==> src/rtl/_6bit_seq_multiplier_pkg.sv <==
// Shared constants and types for the 6-bit sequential signed multiplier.
//   WIDTH / ITER : operand width and shift-add iteration count (fixed at 6)
//   PW           : product width (2*WIDTH)
//   MIN6 / MAX6  : signed 6-bit range used for the overflow flag
//   state_t      : controller state encoding
package _6bit_seq_multiplier_pkg;

  localparam int WIDTH = 6;
  localparam int ITER  = WIDTH;
  localparam int PW    = 2 * WIDTH;
  localparam int CW    = 3;

  localparam int MIN6 = -32;
  localparam int MAX6 = 31;

  typedef enum logic [2:0] {
    S_IDLE = 3'd0,
    S_LOAD = 3'd1,
    S_RUN  = 3'd2,
    S_SIGN = 3'd3,
    S_DONE = 3'd4
  } state_t;

endpackage

==> src/rtl/_6bit_seq_multiplier_ctrl.sv <==
// Sequencing controller for the shift-add multiplier: FSM, iteration
// counter and registered busy/done.
//   clk, reset_n : clock, asynchronous active-low reset
//   start        : launch request, honoured only in S_IDLE
//   state        : current state, consumed by the datapath
//   cnt          : iteration index during S_RUN (0..ITER-1)
//   busy         : high in LOAD, RUN, SIGN, DONE
//   done         : high only in DONE
//
// state  | meaning
// S_IDLE | waiting for start; operands latched on accept
// S_LOAD | derive magnitudes and sign, clear accumulator/counter
// S_RUN  | one shift-add step per cycle, ITER cycles
// S_SIGN | apply sign to magnitude product, compute ovf
// S_DONE | one-cycle done pulse, result valid
module _mult_ctrl
  import _6bit_seq_multiplier_pkg::*;
(
  input  logic          clk,
  input  logic          reset_n,
  input  logic          start,
  output state_t        state,
  output logic [CW-1:0] cnt,
  output logic          busy,
  output logic          done
);

  localparam logic [CW-1:0] CNT_LAST = CW'(ITER - 1);

  // busy/done are set on the edge entering their state so they line up
  // exactly with the state register.
  always_ff @(posedge clk or negedge reset_n) begin
    if (!reset_n) begin
      state <= S_IDLE;
      cnt   <= '0;
      busy  <= 1'b0;
      done  <= 1'b0;
    end else begin
      done <= 1'b0;
      unique case (state)
        S_IDLE: begin
          if (start) begin
            state <= S_LOAD;
            busy  <= 1'b1;
          end
        end
        S_LOAD: begin
          cnt   <= '0;
          state <= S_RUN;
        end
        S_RUN: begin
          cnt <= cnt + CW'(1);
          if (cnt == CNT_LAST) state <= S_SIGN;
        end
        S_SIGN: begin
          state <= S_DONE;
          done  <= 1'b1;
        end
        S_DONE: begin
          state <= S_IDLE;
          busy  <= 1'b0;
        end
        default: begin
          state <= S_IDLE;
          busy  <= 1'b0;
        end
      endcase
    end
  end

endmodule

==> src/rtl/_6bit_twos_neg.sv <==
// 6-bit two's-complement negation stage (combinational).
//   a : input operand
//   y : -a, modulo 2^6 (-32 maps to itself, i.e. unsigned 32)
module _6bit_twos_neg (
  input  logic [5:0] a,
  output logic [5:0] y
);

  assign y = ~a + 6'd1;

endmodule

==> src/rtl/_6bit_seq_multiplier.sv <==
// Sequential signed 6x6 shift-add multiplier.
//   clk, reset_n : clock, asynchronous active-low reset
//   start        : launch request (ignored while busy)
//   x, y         : signed two's-complement operands, latched on accept
//   busy         : operation in progress (LOAD..DONE)
//   done         : one-cycle pulse, product/ovf valid
//   product      : signed 12-bit product, held until the next accept
//   ovf          : product outside -32..31, held with product
module _6bit_seq_multiplier
  import _6bit_seq_multiplier_pkg::*;
(
  input  logic             clk,
  input  logic             reset_n,
  input  logic             start,
  input  logic [WIDTH-1:0] x,
  input  logic [WIDTH-1:0] y,
  output logic             busy,
  output logic             done,
  output logic [PW-1:0]    product,
  output logic             ovf
);

  state_t          state;
  logic [CW-1:0]   cnt;

  logic [WIDTH-1:0] x_lat, y_lat;
  logic [WIDTH-1:0] x_neg, y_neg;
  logic [WIDTH-1:0] mag_x, mult;
  logic [PW-1:0]    acc;
  logic             neg;

  logic signed [PW-1:0] prod_nxt;
  logic                 ovf_nxt;

  _mult_ctrl u_ctrl (
    .clk     (clk),
    .reset_n (reset_n),
    .start   (start),
    .state   (state),
    .cnt     (cnt),
    .busy    (busy),
    .done    (done)
  );

  _6bit_twos_neg u_neg_x (.a(x_lat), .y(x_neg));
  _6bit_twos_neg u_neg_y (.a(y_lat), .y(y_neg));

  // A zero accumulator negates back to zero, so no negative-zero case.
  assign prod_nxt = neg ? PW'(~acc + PW'(1)) : acc;
  assign ovf_nxt  = (prod_nxt < MIN6) || (prod_nxt > MAX6);

  always_ff @(posedge clk or negedge reset_n) begin
    if (!reset_n) begin
      x_lat   <= '0;
      y_lat   <= '0;
      mag_x   <= '0;
      mult    <= '0;
      acc     <= '0;
      neg     <= 1'b0;
      product <= '0;
      ovf     <= 1'b0;
    end else begin
      unique case (state)
        S_IDLE: begin
          if (start) begin
            x_lat <= x;
            y_lat <= y;
          end
        end
        S_LOAD: begin
          // -32 negates to 6'b100000, which is the correct unsigned magnitude.
          mag_x <= x_lat[WIDTH-1] ? x_neg : x_lat;
          mult  <= y_lat[WIDTH-1] ? y_neg : y_lat;
          neg   <= x_lat[WIDTH-1] ^ y_lat[WIDTH-1];
          acc   <= '0;
        end
        S_RUN: begin
          if (mult[0]) acc <= acc + (PW'(mag_x) << cnt);
          mult <= mult >> 1;
        end
        S_SIGN: begin
          product <= prod_nxt;
          ovf     <= ovf_nxt;
        end
        default: ;
      endcase
    end
  end

endmodule

==> config.mk <==
export PLATFORM = asap7
export DESIGN_NAME = _6bit_seq_multiplier
export DESIGN_NICKNAME = d
export VERILOG_FILES = /design/src/rtl/_6bit_seq_multiplier_pkg.sv /design/src/rtl/_6bit_seq_multiplier_ctrl.sv /design/src/rtl/_6bit_twos_neg.sv /design/src/rtl/_6bit_seq_multiplier.sv
export SDC_FILE = /design/constraint.sdc
export NUM_CORES = 1
export LEC_CHECK = 0
export BUFFER_PORTS_ARGS = -buffer_cell BUFx2_ASAP7_75t_R
export CAP_MARGIN = 10
export CORE_ASPECT_RATIO = 0.7
export CORE_MARGIN = 2
export CORE_UTILIZATION = 62
export CORNER = BC
export CTS_CLUSTER_SIZE = 16
export DETAILED_ROUTE_END_ITERATION = 6
export PLACE_DENSITY = 0.83
export SYNTH_ARGS = -nofsm -noshare
export SYNTH_HDL_FRONTEND = slang
export SYNTH_SLANG_ARGS = --single-unit
==> constraint.sdc <==
# times in ps, capacitances in fF
create_clock -name clk -period 360 [get_ports clk]
set_input_delay 54 -clock clk [delete_from_list [all_inputs] [get_ports clk]]
set_output_delay 54 -clock clk [all_outputs]
set_load 5 [all_outputs]
==> reports/qor.csv, run 1 <==
stage,metric,value,unit
floorplanning,start_util,63.9,%
final_layout,utilization,69.5,%
clocking,cts_setup_buffers,0,
drt,drtIter0Drc,120,
global_routing,grt_first_pass_wirelength,2.03,mm
synth,synthCells,478,
floorplanning,die_h,12.6,um
clocking,hold_buffers,0,
drt,routed_wl,1.23,mm
clocking,cts_made_buffers,9,
floorplanning,row_count,31,
drt,vias,4647,
synth,synth_warnings,1,
drt,firstDrtPassIters,4,
setup_path,cp-end-kind,register,
drt,vias_per_cell,7.57,
synth,avgSynthCellArea,0.136,um2
place,gp_congestion,0.589,
synth,synth_cell_types,40,
place,dpl.hpwl,943,um
timing,drv_slew,0,
global_routing,grt_pass1_vias,4167,
clocking,htreeDepth,3,
synth,synth-main-ff-cell,DFFASRHQNx1,
timing,hold_viol,0,
floorplanning,pin_count,30,
run,cap_violations,0,
clocking,clockBufferDepth,2,
synth,ys_ff_latch,58,
clocking,clk_pin_slew,16,ps
setup_path,critPathArrivalTime,342,ps
timing,setup_viol,0,
floorplanning,core-area,102,um2
setup_path,required,392,ps
place,dpl.cell_count,598,
power,p_leak,36.7,nW
min_path,hp-class,in -> reg,
timing,period_share,86.0,%
power,power.density,28700,nW/um2
clocking,cts_tree,done,
synth,yosysSeqAreaShare,33.9,%
outcome,status,"finished, final reports clean",
timing,slew_headroom,34.8,%
global_routing,overflow,0,
floorplanning,die_x,16.2,um
power,irDropWorstVdd,6400,uV
timing,fin_crit,309,ps
final_layout,nets,562,
final_layout,layoutNonFillerInstCount,614,
timing,clock-skew-final,3.37,ps
synth,synthArstFlopShare,100,%
place,preCtsSetupSlack,55.8,ps
clocking,root_buffer,BUFx4,
setup_path,crit_fanout,15,
global_routing,grt_max_degree,59,
drt,wl_per_cell,2.00,um
timing,setup-tns-final,0,ps
clocking,ctsResizeCount,0,
floorplanning,die-area,204,um2
place,portBuffers,29,
timing,rsz0062_at_grt,false,
final_layout,drive_gt1_share,30.6,%
setup_path,worstSetupStartpointType,register,
setup_path,path_class,reg -> reg,
timing,whs,18.3,ps
global_routing,grt_use_total,7.37,%
timing,timing.fmax,3230,MHz
timing,fin_ws,50.6,ps
clocking,clk-insertion-delay-late,47,ps
final_layout,syn2layout_area_growth,8.85,%
drt,ant_nets,0,
final_layout,diodes,0,
synth,syn_area,64.9,um2
timing,worst_slew_pin_slew,209,ps
clocking,clkSinkCount,58,
drt,drc_errors,0,
flip-flops by register name, summed over array words and instances, names as in the netlist, 3 cells and up:
| signal | cells |
|---|---|
| acc | 12 |
| mag_x | 6 |
| mult | 6 |
| product | 12 |
| u_ctrl.cnt | 3 |
| u_ctrl.state | 3 |
| x_lat | 6 |
| y_lat | 6 |
layout make-up:
class	count	area [um2]
clock inverter	3	0.248
multi-input combinational	338	37.8
fill	519	31.0
tie	58	2.54
timing repair buffer	33	2.46
tap	62	1.81
sequential	58	22.0
clock buffer	13	1.57
inverter	49	2.23
synth_stat cells, types with 3 or more instances:
library cell,count,share of area [%]
AND3x1,26,3.5
NAND2x1,29,3.9
AO221x1,4,0.90
MAJx2,5,1.0
BUFx6f,4,0.90
OR3x1,17,2.3
INVx1,47,3.2
NAND3x1,3,0.74
AOI211x1,4,1.1
XNOR2x2,22,5.4
OA31x2,4,1.3
OAI21x1,17,3.1
AOI221x1,3,0.94
AO211x2,9,3.2
AO32x1,4,0.72
OAI22x1,6,1.3
AND4x1,6,0.94
BUFx2,25,2.8
OR2x2,6,0.81
AND2x2,24,3.2
OA211x2,11,2.0
XOR2x2,6,1.5
NOR2x1,23,3.1
AO31x2,3,1.1
OA21x2,26,4.1
AOI22x1,3,0.67
AOI21x1,9,1.6
AO21x1,58,7.8
DFFASRHQNx1,58,34
report_power, final:
part / switching, mW / total (mW) / leakage (nW) / internal [mW]
Clock: 0.0935 / 0.205 / 1.44 / 0.111
Combinational: 0.652 / 1.29 / 28.8 / 0.637
Sequential: 0.158 / 0.533 / 6.48 / 0.375
Total: 0.904 / 2.03 / 36.7 / 1.12
logic make-up after synthesis:
logic type	synth area share [%]
AOI/OAI and AO/OA	30.3
and+or+nand+nor	20.1
buffers and inverters	7.81
DFF	33.9
xor gates and xnor gates	6.92
adders and majority gates	1.01
other	0.0674
critical path, stage by stage, from the launching register on:
cell,delay [ps]
DFFASRHQNx1,58
BUFx3,31
OR2x2,23
OA211x2,26
AOI221x1,15
AND5x1,34
AO221x1,28
AND2x4,18
OA21x2,19
AND4x1,24
AO211x2,17
cells in the final DEF (no fill, tap or decap), types with 4 or more instances in the layout:
cell type	instances
AO211x2	9
OA21x2	26
AO221x1	4
BUFx3	4
BUFx4	9
OAI22x1	6
MAJx2	5
TIEHIx1	58
XNOR2x2	22
NOR2x1	23
AND4x1	6
OA31x2	4
OA211x2	11
AND3x1	26
AND2x2	24
OR3x1	17
OR2x2	6
AOI211x1	4
XOR2x2	6
DFFASRHQNx1	58
AO21x1	58
AO32x1	4
BUFx2	30
INVx1	47
AOI21x1	9
NAND2x1	29
OAI21x1	17
through the flow:
step | total power, mW | area [um2]
3_3_place_gp | 1.79 | 68.9
2_1_floorplan | 1.72 | 67.4
4_1_cts | 2.02 | 70.7
5_1_grt | 2.09 | 70.7
3_5_place_dp | 1.82 | 68.9
6_report | 2.03 | 70.7
routing by layer:
metal / GRT usage, % / routed length [um] / vias up
M1: - / - / 1739
M6: 0 / 0 / 0
M5: 1.46 / 27 / 2
M3: 13.7 / 563 / 334
M7: 0 / 0 / -
M2: 18.0 / 470 / 2542
M4: 2.83 / 168 / 30
worst paths after layout:
kind                               start    endpoint  slack [ps]  cells after the start
max in group asynchronous        reset_n      acc[4]         271                      1
setup reg to reg           u_ctrl.cnt[1]     acc[11]          51                     10
hold / removal                      y[3]    y_lat[3]          18                      2
setup / recovery           u_ctrl.cnt[1]     acc[11]          51                     10
hold reg to reg                      ovf         ovf          40                      1
min in group asynchronous        reset_n  product[9]          37                      1
Power figures use the tool's default switching activity.
==> run 2, diff against run 1 <==
- CORE_UTILIZATION: 62 -> 56
- PLACE_DENSITY: 0.83 -> 0.79
- clock period: 360 -> 254 ps (I/O delays scaled with it)
==> run 2 against run 1 <==
The flow now finishes with violations (setup timing). Global-route usage hardly changed. Die area increased by 7.6%. Register-to-register slack got worse by 75 ps. Critical path type unchanged. Largest power group unchanged.
==> reports/qor.csv, run 2 (same netlist as run 1, synthesis figures left out) <==
stage,metric,value,unit,change
drt,drc_errors,0,,unchanged
drt,route.m3.wl,599,um,was 563 um
final_layout,layout_commonest_cell,BUFx3,,
timing,setup_viol,6,,was 0
final_layout,fillCellCount,547,,was 519
drt,vias_per_cell,7.15,,was 7.57
drt,m2_length,503,um,was 470 um
clocking,clockBufferDepth,2,,unchanged
timing,period_share,110,%,was 86.0%
outcome,violations,setup timing,,
drt,drtIter0Drc,182,,was 120
setup_path,crit_fanout,17,,was 15
setup_path,path_cells,BUFx6f > INVx6 > AO21x2 > AOI211x1 > AO32x1 > AO221x1 > AND2x4 > OA21x2 > BUFx3 > NAND2x1 > AO211x2,,was BUFx3 > OR2x2 > OA211x2 > AOI221x1 > AND5x1 > AO221x1 > AND2x4 > OA21x2 > AND4x1 > AO211x2
power,total_power,3.21,mW,was 2.03 mW
timing,fin_crit,279,ps,was 309 ps
floorplanning,die_h,13.0,um,was 12.6 um
timing,worst_slew_pin_slew,91.7,ps,was 209 ps
clocking,clk_pin_slew,17,ps,was 16 ps
power,power.density,40800,nW/um2,"was 28,700 nW/um2"
setup_path,crit_family,compound AO/OA/AOI/OAI gates,,unchanged
drt,ant_nets,0,,unchanged
setup_path,ff2ff_setup_slack,-25,ps,was 51 ps
floorplanning,die-area,219,um2,was 204 um2
min_path,hold_depth,2,,unchanged
floorplanning,row_count,32,,was 31
place,portBuffers,29,,unchanged
global_routing,grt_pass1_vias,4480,,"was 4,167"
power,irDropWorstVdd,9660,uV,was 6400 uV
drt,routed_wl,1.31,mm,was 1.23 mm
floorplanning,pin_count,30,,unchanged
global_routing,grt_first_pass_wirelength,2.12,mm,was 2.03 mm
timing,drv_slew,0,,unchanged
floorplanning,start_util,58.7,%,was 63.9%
clocking,cts_tree,done,,unchanged
drt,firstDrtPassIters,4,,unchanged
clocking,cts_made_buffers,9,,unchanged
timing,slew_headroom,71.3,%,was 34.8%
global_routing,grt_use_total,7.36,%,was 7.37%
setup_path,cp.depth,11,,was 10
timing,hold_viol,0,,unchanged
timing,timing.fmax,3590,MHz,was 3230 MHz
floorplanning,die_x,16.9,um,was 16.2 um
setup_path,critPathArrivalTime,311,ps,was 342 ps
outcome,status,"finished, violations left",,"was finished, final reports clean"
timing,rsz0062_at_grt,true,,was false
setup_path,worst_r2r_path_depth,11,,was 10
setup_path,worst_path_max_delay_cell,DFFASRHQNx1,,unchanged
final_layout,drive_gt1_share,40.3,%,was 30.6%
setup_path,worstSetupStartpointType,register,,unchanged
global_routing,grt_max_degree,35,,was 59
run,cap_violations,0,,unchanged
clocking,clk-insertion-delay-late,47,ps,about the same
final_layout,nets,646,,was 562
timing,clock-skew-final,3.78,ps,was 3.37 ps
final_layout,diodes,0,,unchanged
power,p_leak,45.7,nW,was 36.7 nW
setup_path,required,286,ps,was 392 ps
global_routing,overflow,0,,unchanged
min_path,hp-class,in -> reg,,unchanged
drt,wl_m4,176,um,was 168 um
setup_path,path_class,reg -> reg,,unchanged
place,gp_congestion,0.577,,was 0.589
setup_path,cpPeakStageDelay,48,ps,was 58 ps
floorplanning,core-area,111,um2,was 102 um2
setup_path,crit_buf_inv,3,,was 1
final_layout,syn2layout_area_growth,21.3,%,was 8.85%
final_layout,reg_top3,"acc (12), product (12)",,unchanged
drt,vias,5007,,"was 4,647"
place,dpl.hpwl,1.03,mm,was 943 um
place,preCtsSetupSlack,-26.5,ps,was 55.8 ps
setup_path,cp-end-kind,register,,unchanged
final_layout,final_cell_mix,"77 x BUFx3, 58 x DFFASRHQNx1, 58 x TIEHIx1, 57 x AO21x1, 47 x INVx1",,"was 58 x AO21x1, 58 x DFFASRHQNx1, 58 x TIEHIx1, 47 x INVx1, 30 x BUFx2"
clocking,htreeDepth,3,,unchanged
clocking,root_buffer,BUFx4,,unchanged
clocking,clkSinkCount,58,,unchanged
drt,wl_per_cell,1.87,um,was 2.00 um
timing,fin_ws,-24.5,ps,was 50.6 ps
timing,whs,1.86,ps,was 18.3 ps
-- run 2: final timing paths --
path                          startpoint        to
setup / recovery           u_ctrl.cnt[1]   acc[11]
hold / removal                      y[2]  y_lat[2]
setup reg to reg           u_ctrl.cnt[1]   acc[11]
hold reg to reg                      ovf       ovf
max in group asynchronous        reset_n    acc[7]
min in group asynchronous        reset_n  x_lat[4]
-- run 2: layer usage --
layer / part of all wire (%) / GRT usage [%]
M2: 38 / 18.3
M3: 46 / 13.6
M4: 13 / 2.27
M5: 2.5 / 1.82
M6: 0 / 0
M7: 0 / 0
-- run 2: cell type report --
class,count,area [um2],area share [%]
tap,64,1.87,2.37
sequential,58,22.0,27.9
timing repair buffer,117,10.2,13.0
clock inverter,3,0.233,0.296
multi-input combinational,338,38.0,48.2
clock buffer,13,1.63,2.07
tie,58,2.54,3.22
inverter,49,2.27,2.89
-- run 2: through the flow --
step | instance area, um2 | setup TNS (ps) | util (%) | instances
after global placement | 75.8 | -81.2 | 68.5 | 673
after CTS | 78.3 | -89.3 | 70.8 | 696
after detailed placement | 75.8 | -103 | 68.5 | 673
after global routing | 78.7 | -153 | 71.2 | 700
after floorplan | 67.5 | -38.9 | - | 535
final | 78.7 | -113 | 71.2 | 700
-- run 2: repair_timing --
| item | CTS | global route |
|---|---|---|
| gates resized for setup | 3 | 3 |
| gates cloned | 1 | 0 |
| setup buffers | 6 | 3 |
| hold endpoints to repair | 0 | 1 |
| setup endpoints to repair | 5 | 7 |
| pin swaps | 5 | 6 |
| hold buffers | 0 | 1 |
-- run 2: where the power goes --
group | leakage [nW] | internal, mW | switching, mW
Clock | 1.50 | 0.166 | 0.135
Sequential | 6.48 | 0.530 | 0.171
Combinational | 37.8 | 1.16 | 1.04
Total | 45.7 | 1.86 | 1.35
-- run 2: worst register-to-register path: stages (launching register included) --
cell	delay (ps)
DFFASRHQNx1	48
BUFx6f	21
INVx6	13
AO21x2	24
AOI211x1	21
AO32x1	31
AO221x1	27
AND2x4	19
OA21x2	18
BUFx3	13
NAND2x1	7
AO211x2	22
==> run 3, diff against run 2 <==
- CORE_UTILIZATION: 56 -> 50
- PLACE_DENSITY: 0.79 -> 0.72
==> run 3 against run 2 <==
The run still ends with setup timing unresolved. Clock skew shrank 1.0 ps. Worst setup slack gained 0.56 ps. Core utilization shrank 7.1 points. Sequential power is essentially flat. Critical path depth is the same. Register-to-register slack is essentially flat. Global-route usage shrank 0.45 points. Via count is essentially flat. Combinational power grew 2%. Sequential share of layout area shrank 0.34 points. Sequential cell count is the same. Critical path type unchanged.
==> reports/qor.csv, run 3 (same netlist as run 1, synthesis figures left out) <==
stage,metric,value,unit,change
final_layout,utilization,64.1,%,was 71.2%
outcome,status,"finished, violations left",,unchanged
floorplanning,core-area,124,um2,was 111 um2
global_routing,busiest_layer,M2,,unchanged
setup_path,crit_buf_inv,2,,was 3
setup_path,required,287,ps,was 286 ps
clocking,hold_buffers,0,,unchanged
setup_path,crit_top_cell,BUFx6f,,
power,irDropWorstVdd,8660,uV,was 9660 uV
floorplanning,die_x,17.6,um,was 16.9 um
place,preCtsSetupSlack,-30.9,ps,was -26.5 ps
power,p_leak,46.7,nW,was 45.7 nW
global_routing,grt_use_total,6.92,%,was 7.36%
outcome,violations,setup timing,,unchanged
floorplanning,start_util,52.2,%,was 58.7%
power,power.density,40400,nW/um2,"was 40,800 nW/um2"
final_layout,layoutNonFillerInstCount,712,,was 700
timing,slew_headroom,73.0,%,was 71.3%
place,dpl-instance-area,76.7,um2,was 75.8 um2
drt,firstDrtPassIters,4,,unchanged
run,cap_violations,0,,unchanged
timing,drv_slew,0,,unchanged
final_layout,drive_gt1_share,41.3,%,was 40.3%
final_layout,final_cell_mix,"79 x BUFx3, 58 x DFFASRHQNx1, 58 x TIEHIx1, 56 x AO21x1, 47 x INVx1",,"was 77 x BUFx3, 58 x DFFASRHQNx1, 58 x TIEHIx1, 57 x AO21x1, 47 x INVx1"
floorplanning,pin_count,30,,unchanged
setup_path,path_class,reg -> reg,,unchanged
setup_path,crit_family,simple AND/OR/NAND/NOR gates,,was compound AO/OA/AOI/OAI gates
clocking,clk-insertion-delay-late,46,ps,was 47 ps
final_layout,fillCellCount,668,,was 547
timing,setup-tns-final,-99.8,ps,was -113 ps
drt,drc_errors,0,,unchanged
timing,hold_viol,0,,unchanged
clocking,cts_tree,done,,unchanged
drt,vias,5006,,"was 5,007"
setup_path,crit_fanout,12,,was 17
global_routing,grtUsagem4,1.40,%,was 2.27%
floorplanning,die_h,13.5,um,was 13.0 um
timing,rsz0062_at_grt,true,,unchanged
final_layout,diodes,0,,unchanged
global_routing,grt_max_degree,35,,unchanged
global_routing,grt_first_pass_wirelength,2.17,mm,was 2.12 mm
final_layout,reg_top3,"acc (12), product (12)",,unchanged
global_routing,overflow,0,,unchanged
timing,clock-skew-final,2.74,ps,was 3.78 ps
global_routing,grt_use_m3,12.5,%,was 13.6%
place,dpl.cell_count,685,,was 673
floorplanning,row_count,34,,was 32
timing,period_share,109,%,was 110%
clocking,clockBufferDepth,2,,unchanged
place,dpl.hpwl,1.07,mm,was 1.03 mm
global_routing,grt_util_m2,18.5,%,was 18.3%
clocking,root_buffer,BUFx4,,unchanged
setup_path,cp-end-kind,register,,unchanged
timing,worst_slew_pin_slew,86.5,ps,was 91.7 ps
floorplanning,die-area,239,um2,was 219 um2
setup_path,critPathArrivalTime,311,ps,about the same
setup_path,cpPeakStageDelay,46,ps,was 48 ps
final_layout,design_area,79.7,um2,was 78.7 um2
timing,fin_crit,278,ps,was 279 ps
clocking,cts_made_buffers,9,,unchanged
place,gp_congestion,0.580,,was 0.577
final_layout,nets,654,,was 646
clocking,clk_pin_slew,15,ps,was 17 ps
clocking,htreeDepth,3,,unchanged
drt,vias_per_cell,7.03,,was 7.15
timing,fin_ws,-24.0,ps,was -24.5 ps
place,portBuffers,29,,unchanged
drt,wl_per_cell,1.90,um,was 1.87 um
drt,drtIter0Drc,131,,was 182
setup_path,worstSetupStartpointType,register,,unchanged
clocking,clkSinkCount,58,,unchanged
timing,setup_viol,5,,was 6
drt,routed_wl,1.35,mm,was 1.31 mm
timing,timing.fmax,3600,MHz,was 3590 MHz
drt,ant_nets,0,,unchanged
global_routing,grt_pass1_vias,4395,,"was 4,480"
final_layout,syn2layout_area_growth,22.8,%,was 21.3%
min_path,hp-class,in -> async,,was in -> reg
setup_path,path_cells,BUFx6f > BUFx6f > NAND2x2 > OR5x1 > AOI22x1 > MAJx2 > AO221x1 > AND2x4 > OA21x2 > AND4x1 > AO211x2,,was BUFx6f > INVx6 > AO21x2 > AOI211x1 > AO32x1 > AO221x1 > AND2x4 > OA21x2 > BUFx3 > NAND2x1 > AO211x2
setup_path,worst_path_max_delay_cell,DFFASRHQNx1,,unchanged
final_layout,layout_commonest_cell,BUFx3,,unchanged
run 3: changes by cell type in the layout (fill, tap and decap cells not counted), sizes merged:
cell  delta
BUF      +6
INV      +2
run 3: metal layers:
| layer | part of all wire (%) | wire, um |
|---|---|---|
| M5 | 1.6 | 22 |
| M6 | 0 | 0 |
| M3 | 45 | 604 |
| M4 | 10 | 141 |
| M7 | 0 | 0 |
| M2 | 43 | 582 |
run 3: what timing repair did:
action	in CTS	in global routing
setup buffers	5	4
resized for setup	5	8
setup endpoints to repair	7	7
pin swaps	5	6
gates cloned	1	1
run 3: stage by stage:
stage / total power [mW] / hold slack, ps
CTS: 3.18 / 2.64
floorplan: 2.44 / 21.2
global route: 3.33 / 1.81
global placement: 2.87 / 37.9
finish: 3.22 / 3.03
detailed placement: 2.90 / 39.4
run 3: path summary, 6_finish.rpt:
path | end | slack, ps | from | cells past startpoint
worst min register to register | ovf | 40 | ovf | 1
worst min-delay path | x_lat[4] | 3 | reset_n | 1
worst max register to register | acc[11] | -24 | u_ctrl.cnt[1] | 11
min in group clk | y_lat[0] | 4 | y[0] | 2
max in group asynchronous | acc[5] | 184 | reset_n | 2
worst max-delay path | acc[11] | -24 | u_ctrl.cnt[1] | 11
run 3: worst reg2reg max path, stage by stage, from the launching register on:
cell         delay, ps
DFFASRHQNx1         46
BUFx6f              19
BUFx6f              15
NAND2x2              7
OR5x1               34
AOI22x1             15
MAJx2               24
AO221x1             28
AND2x4              19
OA21x2              17
AND4x1              24
AO211x2             17
run 3: cell type report:
type	instances	area (um2)	share of cell area, %
Clock buffer	12	1.30	1.63
Clock inverter	4	0.306	0.384
Inverter	49	2.29	2.87
Multi-Input combinational cell	338	38.0	47.7
Sequential cell	58	22.0	27.6
Tap cell	68	1.98	2.49
Tie cell	58	2.54	3.18
Timing Repair Buffer	124	11.2	14.0
Timing Repair inverter	1	0.0875	0.110
run 3: power by group:
part | switching (mW) | total (mW) | leakage [nW] | internal (mW)
clock network | 0.133 | 0.262 | 1.21 | 0.129
logic | 1.06 | 2.26 | 39.0 | 1.19
registers | 0.172 | 0.703 | 6.48 | 0.530
total | 1.37 | 3.22 | 46.7 | 1.85
